**config.mk**
```make
export PLATFORM = ihp-sg13g2
export DESIGN_NAME = fetch_unit_flat
export DESIGN_NICKNAME = d
export VERILOG_FILES = /design/src/rtl/fetch_unit_if.sv /design/src/rtl/fetch_unit.sv /design/src/flat_wrapper.sv
export SDC_FILE = /design/constraint.sdc
export NUM_CORES = 1
export LEC_CHECK = 0
export BUFFER_PORTS_ARGS = -buffer_cell sg13g2_buf_2
export CAP_MARGIN = 0
export CORE_MARGIN = 20
export CORE_UTILIZATION = 35
export DETAILED_ROUTE_END_ITERATION = 16
export GPL_ROUTABILITY_DRIVEN = 0
export GPL_TIMING_DRIVEN = 0
export HOLD_SLACK_MARGIN = 0.03
export PLACE_DENSITY = 0.65
export SLEW_MARGIN = 5
export SYNTH_ARGS = -nofsm -noshare
export SYNTH_HDL_FRONTEND = slang
export SYNTH_SLANG_ARGS = --single-unit
```
**constraint.sdc**
```tcl
create_clock -name i_clk -period 1.4 [get_ports i_clk]
set_input_delay 0.07 -clock i_clk [delete_from_list [all_inputs] [get_ports i_clk]]
set_output_delay 0.07 -clock i_clk [all_outputs]
set_load 0.01 [all_outputs]
```
**src/rtl/fetch_unit_if.sv**
```systemverilog
// Fetch unit bus: control inputs, jump-table write port, instruction memory port and decoder outputs.
// CycleCnt exists only when FETCH_CYCLE_COUNT_EN is defined.
interface fetch_unit_if #(
  parameter int PC_W = 10
);
  logic            Start;
  logic            BranchTaken;
  logic [1:0]      Jptr;
  logic            Stall;
  logic            LutWe;
  logic [1:0]      LutAddr;
  logic [PC_W-1:0] LutData;
  logic [PC_W-1:0] ImemAddr;
  logic            ImemRe;
  logic [8:0]      ImemData;
  logic [8:0]      mach_code;
  logic            InstValid;
  logic            Done;
`ifdef FETCH_CYCLE_COUNT_EN
  logic [15:0]     CycleCnt;
`endif

  modport master (
    output Start, BranchTaken, Jptr, Stall, LutWe, LutAddr, LutData, ImemData,
    input  ImemAddr, ImemRe, mach_code, InstValid, Done
`ifdef FETCH_CYCLE_COUNT_EN
    , input CycleCnt
`endif
  );

  modport slave (
    input  Start, BranchTaken, Jptr, Stall, LutWe, LutAddr, LutData, ImemData,
    output ImemAddr, ImemRe, mach_code, InstValid, Done
`ifdef FETCH_CYCLE_COUNT_EN
    , output CycleCnt
`endif
  );
endinterface

```
**src/rtl/fetch_unit.sv**
```systemverilog
// Instruction fetch unit: PC, 4-entry jump table, IR register and IDLE/FILL/RUN/HALT sequencer.
// Optional active-cycle counter on CycleCnt when FETCH_CYCLE_COUNT_EN is defined.
module fetch_unit #(
  parameter int         PC_W      = 10,
  parameter logic [8:0] HALT_CODE = 9'h1FF
) (
  input  logic         i_clk,
  input  logic         i_rst_n,
  fetch_unit_if.slave  bus
);
  typedef enum logic [1:0] {S_IDLE, S_FILL, S_RUN, S_HALT} state_t;

  state_t          r_state;
  logic [PC_W-1:0] r_pc;
  logic [8:0]      r_ir;
  logic            r_valid;
  logic            r_done;
  logic [PC_W-1:0] r_lut [4];

  logic [PC_W-1:0] w_pc_inc;
  logic            w_run_go;
  logic            w_branch;

  assign w_pc_inc = r_pc + PC_W'(1);
  assign w_run_go = (r_state == S_RUN) && !bus.Stall;
  // A branch only counts when the instruction it belongs to is live
  assign w_branch = w_run_go && r_valid && bus.BranchTaken;

  always_ff @(posedge i_clk or negedge i_rst_n) begin
    if (!i_rst_n) begin
      r_state <= S_IDLE;
      r_pc    <= '0;
      r_ir    <= '0;
      r_valid <= 1'b0;
      r_done  <= 1'b0;
    end else begin
      case (r_state)
        S_IDLE: begin
          if (bus.Start) begin
            r_pc    <= '0;
            r_state <= S_FILL;
          end
        end
        S_FILL: begin
          r_pc    <= w_pc_inc;
          r_valid <= 1'b0;
          r_state <= S_RUN;
        end
        S_RUN: begin
          if (w_branch) begin
            r_pc    <= r_lut[bus.Jptr];
            r_valid <= 1'b0;
            r_state <= S_FILL;
          end else if (w_run_go && bus.ImemData == HALT_CODE) begin
            r_valid <= 1'b0;
            r_done  <= 1'b1;
            r_state <= S_HALT;
          end else if (w_run_go) begin
            r_ir    <= bus.ImemData;
            r_valid <= 1'b1;
            r_pc    <= w_pc_inc;
          end
        end
        S_HALT: begin
          if (bus.Start) begin
            r_done  <= 1'b0;
            r_pc    <= '0;
            r_state <= S_FILL;
          end
        end
        default: r_state <= S_IDLE;
      endcase
    end
  end

  // Nonblocking write means a same-cycle branch still reads the old entry
  always_ff @(posedge i_clk or negedge i_rst_n) begin
    if (!i_rst_n) begin
      for (int i = 0; i < 4; i++) r_lut[i] <= '0;
    end else if (bus.LutWe) begin
      r_lut[bus.LutAddr] <= bus.LutData;
    end
  end

`ifdef FETCH_CYCLE_COUNT_EN
  logic [15:0] r_cnt;

  always_ff @(posedge i_clk or negedge i_rst_n) begin
    if (!i_rst_n) begin
      r_cnt <= '0;
    end else if ((r_state == S_IDLE || r_state == S_HALT) && bus.Start) begin
      r_cnt <= '0;
    end else if ((r_state == S_FILL || r_state == S_RUN) && r_cnt != 16'hFFFF) begin
      r_cnt <= r_cnt + 16'd1;
    end
  end

  assign bus.CycleCnt = r_cnt;
`endif

  // Memory output freezes while stalled so the pending word is not lost
  assign bus.ImemRe    = !((r_state == S_RUN) && bus.Stall);
  assign bus.ImemAddr  = r_pc;
  assign bus.mach_code = r_ir;
  assign bus.InstValid = r_valid;
  assign bus.Done      = r_done;
endmodule

```
**src/flat_wrapper.sv**
```systemverilog
// flat-port wrapper written by rule: the top's interface ports become plain ports
module fetch_unit_flat 
#(
  parameter int         PC_W      = 10,
  parameter logic [8:0] HALT_CODE = 9'h1FF
)
  (i_clk, i_rst_n, bus_Start, bus_BranchTaken, bus_Jptr, bus_Stall, bus_LutWe, bus_LutAddr, bus_LutData, bus_ImemData, bus_ImemAddr, bus_ImemRe, bus_mach_code, bus_InstValid, bus_Done);
  fetch_unit_if #(.PC_W(PC_W)) bus_i ();
  input  logic i_clk;
  input  logic i_rst_n;
  input wire logic [$bits(bus_i.Start)-1:0] bus_Start;
  input wire logic [$bits(bus_i.BranchTaken)-1:0] bus_BranchTaken;
  input wire logic [$bits(bus_i.Jptr)-1:0] bus_Jptr;
  input wire logic [$bits(bus_i.Stall)-1:0] bus_Stall;
  input wire logic [$bits(bus_i.LutWe)-1:0] bus_LutWe;
  input wire logic [$bits(bus_i.LutAddr)-1:0] bus_LutAddr;
  input wire logic [$bits(bus_i.LutData)-1:0] bus_LutData;
  input wire logic [$bits(bus_i.ImemData)-1:0] bus_ImemData;
  output wire logic [$bits(bus_i.ImemAddr)-1:0] bus_ImemAddr;
  output wire logic [$bits(bus_i.ImemRe)-1:0] bus_ImemRe;
  output wire logic [$bits(bus_i.mach_code)-1:0] bus_mach_code;
  output wire logic [$bits(bus_i.InstValid)-1:0] bus_InstValid;
  output wire logic [$bits(bus_i.Done)-1:0] bus_Done;
  assign bus_i.Start = bus_Start;
  assign bus_i.BranchTaken = bus_BranchTaken;
  assign bus_i.Jptr = bus_Jptr;
  assign bus_i.Stall = bus_Stall;
  assign bus_i.LutWe = bus_LutWe;
  assign bus_i.LutAddr = bus_LutAddr;
  assign bus_i.LutData = bus_LutData;
  assign bus_i.ImemData = bus_ImemData;
  assign bus_ImemAddr = bus_i.ImemAddr;
  assign bus_ImemRe = bus_i.ImemRe;
  assign bus_mach_code = bus_i.mach_code;
  assign bus_InstValid = bus_i.InstValid;
  assign bus_Done = bus_i.Done;
  fetch_unit #(.PC_W(PC_W), .HALT_CODE(HALT_CODE)) u_core (.i_clk(i_clk), .i_rst_n(i_rst_n), .bus(bus_i));
endmodule
```
==> impl_results.md, run 1 <==
* Most frequent cell after synthesis: dfrbpq_1
* CP Max Fanout at 8
* Metal4 routed WL at 154 um
* Synth Instances at 245
* Maximum clock frequency at 770.6 MHz
* Rows at 32
* Min-Delay Path Class: in -> reg
* Int Power at 4.616 mW
* Skew final at roughly 0.0039 ns
* Routed length on Metal2 at ~6 mm
* Starting Density at a little over a third
* Routed wl Metal3 at 4.693 mm
* Leading area contributor after synthesis: dfrbpq_1
* Seq/Total Area, Yosys at 55.70%
* Count of final setup violators at 0
* Final net count at 388
* Pwr/cell area at around 860 nW/um^2
* Ant diodes at 0
* Hold_sp: bus_BranchTaken
* Overflow after GRT at 0
* Fin crit period at 1.298 ns
* Fin crit share at between 90% and 100%
* Vias at 2262
* RSZ-0062 raised after global routing: false
* Final TNS setup at 0 ns
* Clock Latency Late Sink at 0.32 ns
* Num tapcells at 0
* Synthesized net count at 274
* Drc violations at 0
* Final HPWL DP at 8.013 mm
* WP data required at approximately 1.6 ns
* Comb power frac at 23.0%
* Die area at 27500 sq um
* Register area at 3086 sq um
* Max-slew violations at 0
* Largest net degree at the start of global routing at 17
* Top FF cell, synth: dfrbpq_1
* Deepest clock path buffer count at 2
* Area share of the largest cell type after synthesis at about 56%
* Max-Cap Viols at 0
* Die extent in x at around 170 um
* Largest cells by area after synthesis: dfrbpq_1, mux2_1, mux4_1
* Slew HR at 83.41%
* Initial DRT Pass Iterations at 4
* Via density at 6.318
* Initial antenna violation count at 0
* Sequential share of power at 54.1%
* Psw at 1.307 mW
* Clock power share at 22.9%
* Reg2Reg Launch Point: u_core.r_state[1]$_DFFE_PN0P_
* CTS tree: done
* Yosys Warn Count at 1
* CTS buffer count at 17
* Root Driver: buf_4
* DR iter-0 viols at 98
* Final Hold Viols at 0
* CTS Sinks at 63
* Worst setup EP type: flop
* Die Y at 165.8 um
* First-pass GRT wire length at around 17 mm
* Core Footprint at 15150 sq um
* Mean Syn Cell Area at around 23 sq um
* Lkg Pwr at 565.5 nW
* Fraction of layout cells with a size suffix above 1 at 22.63%
* Failing checks: max-fanout violations
* Routed Antenna Nets at 0
* Synth cell types at 29
* Top Ports at 51
* Worst setup path class: reg -> reg
* Post-synth top cells: dfrbpq_1, mux2_1, nand2_1
* Drt total wl at between 10 and 15 mm
* Pre-CTS WS at -0.002764 ns
* Area of the multi-input gates at about 2300 sq um
* Switch share at 22.06%
* Outcome: complete, but fails checks
* Area grow syn2layout at 24.56%
* Worst R2R End: u_core.bus.mach_code[1]$_DFFE_PN0P_
* Tightest Pin Transition at 0.4159 ns
* Number of synthesized register bits at 63
* Reg2Reg Setup Slack at 0.10 ns
* H-Tree Depth at 4
* Port Buffer Count at 48
* Total Routing Usage GR at under 10%
* R2R cell count at 9
* WP data arrival at 1.50 ns
* CTS clk-pin slew, worst paths at 0.03 ns
* DR WL/cell at ~30 um
* Final worst slack at 0.1024 ns
* Vias in the first global route at between 2000 and 2500
* Crit path launch type: flop
* Critical Path End: u_core.bus.mach_code[1]$_DFFE_PN0P_
* Fillers at a little under 900
* CP startpoint: u_core.r_state[1]$_DFFE_PN0P_
* Pins over their fanout limit at 1
* Worst VDD drop at 0.01162 V
* Synthesized cell area at between 5000 and 6000 sq um
-- repair_timing --
| item | 4_1_cts | 5_1_grt |
|---|---|---|
| setup buffers | 0 | 2 |
| setup endpoints to repair | 7 | 14 |
| gates resized for setup | 1 | 2 |
| endpoints found under the hold margin | 51 | 0 |
| hold buffers | 20 | 0 |
| pin swaps | 0 | 1 |
-- sequential cells by signal (all words and copies together), names as in the netlist --
| register | flops |
|---|---|
| u_core.r_lut | 40 |
| u_core.bus.ImemAddr | 10 |
| u_core.bus.mach_code | 9 |
| u_core.r_state | 2 |
| u_core.bus.Done | 1 |
| u_core.bus.InstValid | 1 |
-- per-layer routing --
| layer | global-route usage (%) | share of wire [%] | vias to the layer above |
|---|---|---|---|
| Metal1 | - | - | 1179 |
| Metal2 | 13.85 | 55 | 1045 |
| Metal3 | 8.427 | 43 | 38 |
| Metal4 | 0.04872 | 1.4 | 0 |
| Metal5 | 0 | 0 | - |
-- critical path, cell delays in order, from the launching register on --
cell	delay, ns
dfrbpq_1	0.19
buf_8	0.07
buf_2	0.11
nand2b_2	0.09
nor3_2	0.14
nand2_1	0.10
and3_1	0.11
buf_4	0.08
buf_2	0.14
mux2_1	0.16
-- per-stage QoR --
step,utilization [%],power (mW),cells,area (sq um),hold slack [ns]
floorplan,-,4.042,245,5541,0.1670
global placement,39.44,4.452,293,5977,0.2667
detailed placement,40.64,4.536,318,6158,0.2686
CTS,45.43,5.935,356,6884,0.03324
global route,45.55,6.179,358,6902,0.04501
finish,45.55,5.924,358,6902,0.04116
-- power by group through the flow --
stage	Combinational [mW]	Clock [mW]	Sequential, mW
after floorplan	0.813	0	3.23
after global placement	1.22	0	3.23
after detailed placement	1.31	0	3.23
after CTS	1.35	1.37	3.21
after global routing	1.48	1.45	3.25
final	1.36	1.36	3.21
-- cell usage in the layout, fill, tap and decap left out, types with 7 or more instances in the layout --
master / instances
dlygate4sd3_1: 20
mux4_1: 10
buf_1: 28
dfrbpq_1: 63
buf_2: 54
mux2_1: 49
nand2_1: 13
and2_1: 7
a22oi_1: 8
buf_8: 18
a21o_1: 11
nor2_1: 8
nor3_1: 7
inv_1: 12
o21ai_1: 11
-- area by class of cell --
cell class              instances  share of cell area (%)
plain buffers                  11                   1.919
clock buffers                  17                   5.678
clock inverters                 1                 0.07886
inverters                      11                  0.8675
multi-input cells             160                   32.78
flip-flops and latches         63                   44.72
repair buffers                 95                   13.96
-- cells by family after synthesis --
| kind of cell | share of synthesized area (%) |
|---|---|
| flops | 55.70 |
| compound gates | 7.133 |
| simple gates | 10.77 |
| mux | 22.92 |
| buf+inv | 3.471 |
-- worst min path at each step --
stage,end,depth (start not counted)
after detailed placement,u_core.bus.mach_code[6]$_DFFE_PN0P_,2
final,u_core.bus.Done$_DFFE_PN0P_,3
after CTS,u_core.bus.Done$_DFFE_PN0P_,3
after global placement,u_core.bus.mach_code[0]$_DFFE_PN0P_,2
after floorplan,u_core.bus.Done$_DFFE_PN0P_,0
after global routing,u_core.bus.Done$_DFFE_PN0P_,3
(Power assumes the default switching activity.)
==> inputs of run 2 (changes only) <==
clock period = 1.3 ns   (was 1.4 ns; I/O delays follow)
==> run 2 against run 1 <==
Compared with the run above:
- largest power group unchanged
- clock skew grew 0.00066 ns
- power is 8.2% higher
- combinational power increased by 10%
- die area unchanged
- count of clock-buffer cells in the layout unchanged
- final cell count grew 1.4%
- final area rose by 0.95%
- routed wire length hardly changed
- the flow still finishes with violations (max-fanout violations)
- worst setup slack worse by 0.042 ns
- critical path type unchanged
- sequential power is 7.5% higher
- sequential share of layout area is 0.42 points lower
==> impl_results.md, run 2 (same netlist as run 1, synthesis figures left out) <==
* Deepest clock path buffer count at 2 (unchanged)
* WP data arrival at 1.44 ns (-0.06 ns)
* Fin crit share at 95.34% (+2.7 points)
* Drc violations at 0 (unchanged)
* CTS clk-pin slew, worst paths at 0.03 ns (about the same)
* Switch share at 22.04% (-0.028 points)
* Vias at 2282 (+0.88%)
* Most common cell after layout, fill and taps aside: dfrbpq_1
* Critical path, cell by cell: buf_8 -> buf_2 -> nand2b_2 -> nor3_2 -> nand2_1 -> and3_1 -> buf_4 -> buf_4 -> mux2_1
* Initial DRT Pass Iterations at 4 (unchanged)
* Metal4 routed WL at 135 um (-12%)
* Maximum clock frequency at 806.8 MHz (+4.7%)
* Skew final at 0.004508 ns (+0.0006578 ns)
* Drt total wl at 10.81 mm (about the same)
* Fraction of layout cells with a size suffix above 1 at 23.69% (+1.1 points)
* Final net count at 393 (+1.3%)
* Largest net degree at the start of global routing at 17 (unchanged)
* Outcome: complete, but fails checks
* CP peak stage delay at 0.19 ns (about the same)
* Clock Latency Late Sink at 0.32 ns (about the same)
* Root Driver: buf_4
* Tightest Pin Transition at 0.4192 ns (+0.003288 ns)
* Worst setup EP type: flop
* Max stage delay cell, worst path: dfrbpq_1
* Top Ports at 51 (unchanged)
* Starting Density at 36.57% (unchanged)
* Worst path bufs/invs at 4 (unchanged)
* CTS tree: done
* Core Footprint at 15150 sq um (unchanged)
* Final TNS setup at 0 ns (unchanged)
* CTS Sinks at 63 (unchanged)
* CP Max Fanout at 8 (unchanged)
* Most frequent cells in the layout: dfrbpq_1, buf_2, mux2_1
* CP most frequent cell: buf_4
* Pwr/cell area at 919.9 nW/um^2 (+7.2%)
* Hold slack at 0.06085 ns (+0.01969 ns)
* Routed Antenna Nets at 0 (unchanged)
* Die extent in x at 165.8 um (unchanged)
* R2R cell count at 9 (unchanged)
* Total Routing Usage GR at 5.426% (about the same)
* Max-Cap Viols at 0 (unchanged)
* Pins over their fanout limit at 1 (unchanged)
* DR iter-0 viols at 83 (-15%)
* Metal2 GRT Util at 13.80% (-0.049 points)
* Post-layout util at 45.98% (+0.43 points)
* Num tapcells at 0 (unchanged)
* Fillers at 861 (-1.0%)
* CTS buffer count at 17 (unchanged)
* Die Y at 165.8 um (unchanged)
* Worst VDD drop at 0.01232 V (+6.1%)
* DR WL/cell at 29.79 um (-1.3%)
* Slew HR at 83.28% (-0.13 points)
* Routed length on Metal2 at 5.963 mm (+0.15%)
* Sequential share of power at 53.9% (-0.2 points)
* H-Tree Depth at 4 (unchanged)
* Min-Delay Path Class: in -> reg
* Global route hottest layer: Metal2
* Fin crit period at 1.239 ns (-0.05821 ns)
* Count of final setup violators at 0 (unchanged)
* Overflow after GRT at 0 (unchanged)
* Die area at 27500 sq um (unchanged)
* Vias in the first global route at 2386 (+0.93%)
* Initial antenna violation count at 0 (unchanged)
* Ant diodes at 0 (unchanged)
* WP data required at 1.50 ns (-0.10 ns)
* GR Layer Usage Metal3 at 8.476% (+0.050 points)
* GR Util Metal4 at 0.04872% (unchanged)
* CP Depth at 9 (unchanged)
* Clock power share at 22.8% (about the same)
* Most flops, register: u_core.r_lut
* Int Power at 4.996 mW (+8.2%)
* Max-slew violations at 0 (unchanged)
* Hold path cells at 4 (+1)
* Crit path launch type: flop
* Final Hold Viols at 0 (unchanged)
* Failing checks: max-fanout violations
* Reg2Reg Setup Slack at 0.06 ns (-0.04 ns)
* Max reg flops at 40 (unchanged)
* Routed wl Metal3 at 4.714 mm (+0.45%)
* Rows at 32 (unchanged)
* Comb power frac at 23.4% (+0.4 points)
* First-pass GRT wire length at 16.71 mm (+0.13%)
* Via density at 6.287 (-0.51%)
* Psw at 1.412 mW (+8.1%)
* Design Power at 6.409 mW (+8.2%)
* Worst setup path class: reg -> reg
* Area grow syn2layout at 25.74%
* Final HPWL DP at 8.013 mm (unchanged)
* Largest delay contributor family on the critical path: simple AND/OR/NAND/NOR gates
* Port Buffer Count at 48 (unchanged)
* Lkg Pwr at 563.5 nW (-0.36%)
-- run 2: worst reg2reg max path, stage delays in order, from the launching register on --
cell and delay, ns:
dfrbpq_1 0.19, buf_8 0.07, buf_2 0.11, nand2b_2 0.09, nor3_2 0.14, nand2_1 0.10, and3_1 0.11, buf_4 0.08
buf_4 0.10, mux2_1 0.14
-- run 2: final cells by class --
class	instances	area (sq um)	share of cell area, %
clock inverter	1	5.443	0.07812
timing repair buffer	100	1029	14.77
clock buffer	17	391.9	5.625
inverter	11	59.88	0.8594
multi-input combinational	160	2263	32.47
sequential	63	3086	44.30
buffer	11	132.5	1.901
-- run 2: per-stage QoR --
step           setup slack (ns)  instance area (sq um)  std cells
3_5_place_dp            -0.1028                   6158        318
3_3_place_gp             0.1128                   5977        293
4_1_cts                 0.01017                   6927        360
5_1_grt               -0.004802                   6967        363
6_report                0.06058                   6967        363
2_1_floorplan            0.2244                   5541        245
-- run 2: path summary, 6_finish.rpt --
kind                                                startpoint                             endpoint
setup / recovery                 u_core.r_state[1]$_DFFE_PN0P_  u_core.bus.mach_code[1]$_DFFE_PN0P_
hold / removal                                       bus_Stall          u_core.bus.Done$_DFFE_PN0P_
setup reg to reg                 u_core.r_state[1]$_DFFE_PN0P_  u_core.bus.mach_code[1]$_DFFE_PN0P_
hold reg to reg            u_core.bus.mach_code[4]$_DFFE_PN0P_  u_core.bus.mach_code[4]$_DFFE_PN0P_
max in group asynchronous                              i_rst_n         u_core.r_lut[11]$_DFFE_PN0P_
min in group asynchronous                              i_rst_n         u_core.r_lut[32]$_DFFE_PN0P_
-- run 2: repair_timing --
item,in CTS,in global routing
endpoints found under the setup margin,16,16
setup buffers,3,3
hold buffers,21,0
hold endpoints to repair,52,0
pin swaps,1,0
gates resized for setup,4,5
-- run 2: metal layers --
metal   vias up  part of all wire, %
Metal1     1188                    -
Metal2     1059                   55
Metal3       35                   44
Metal4        0                  1.2
Metal5        -                    0
-- run 2: power by group through the flow --
stage | combinational (mW) | sequential (mW) | clock (mW)
2_1_floorplan | 0.875 | 3.48 | 0
3_3_place_gp | 1.31 | 3.48 | 0
3_5_place_dp | 1.41 | 3.48 | 0
4_1_cts | 1.48 | 3.46 | 1.48
5_1_grt | 1.62 | 3.50 | 1.56
6_report | 1.50 | 3.45 | 1.46
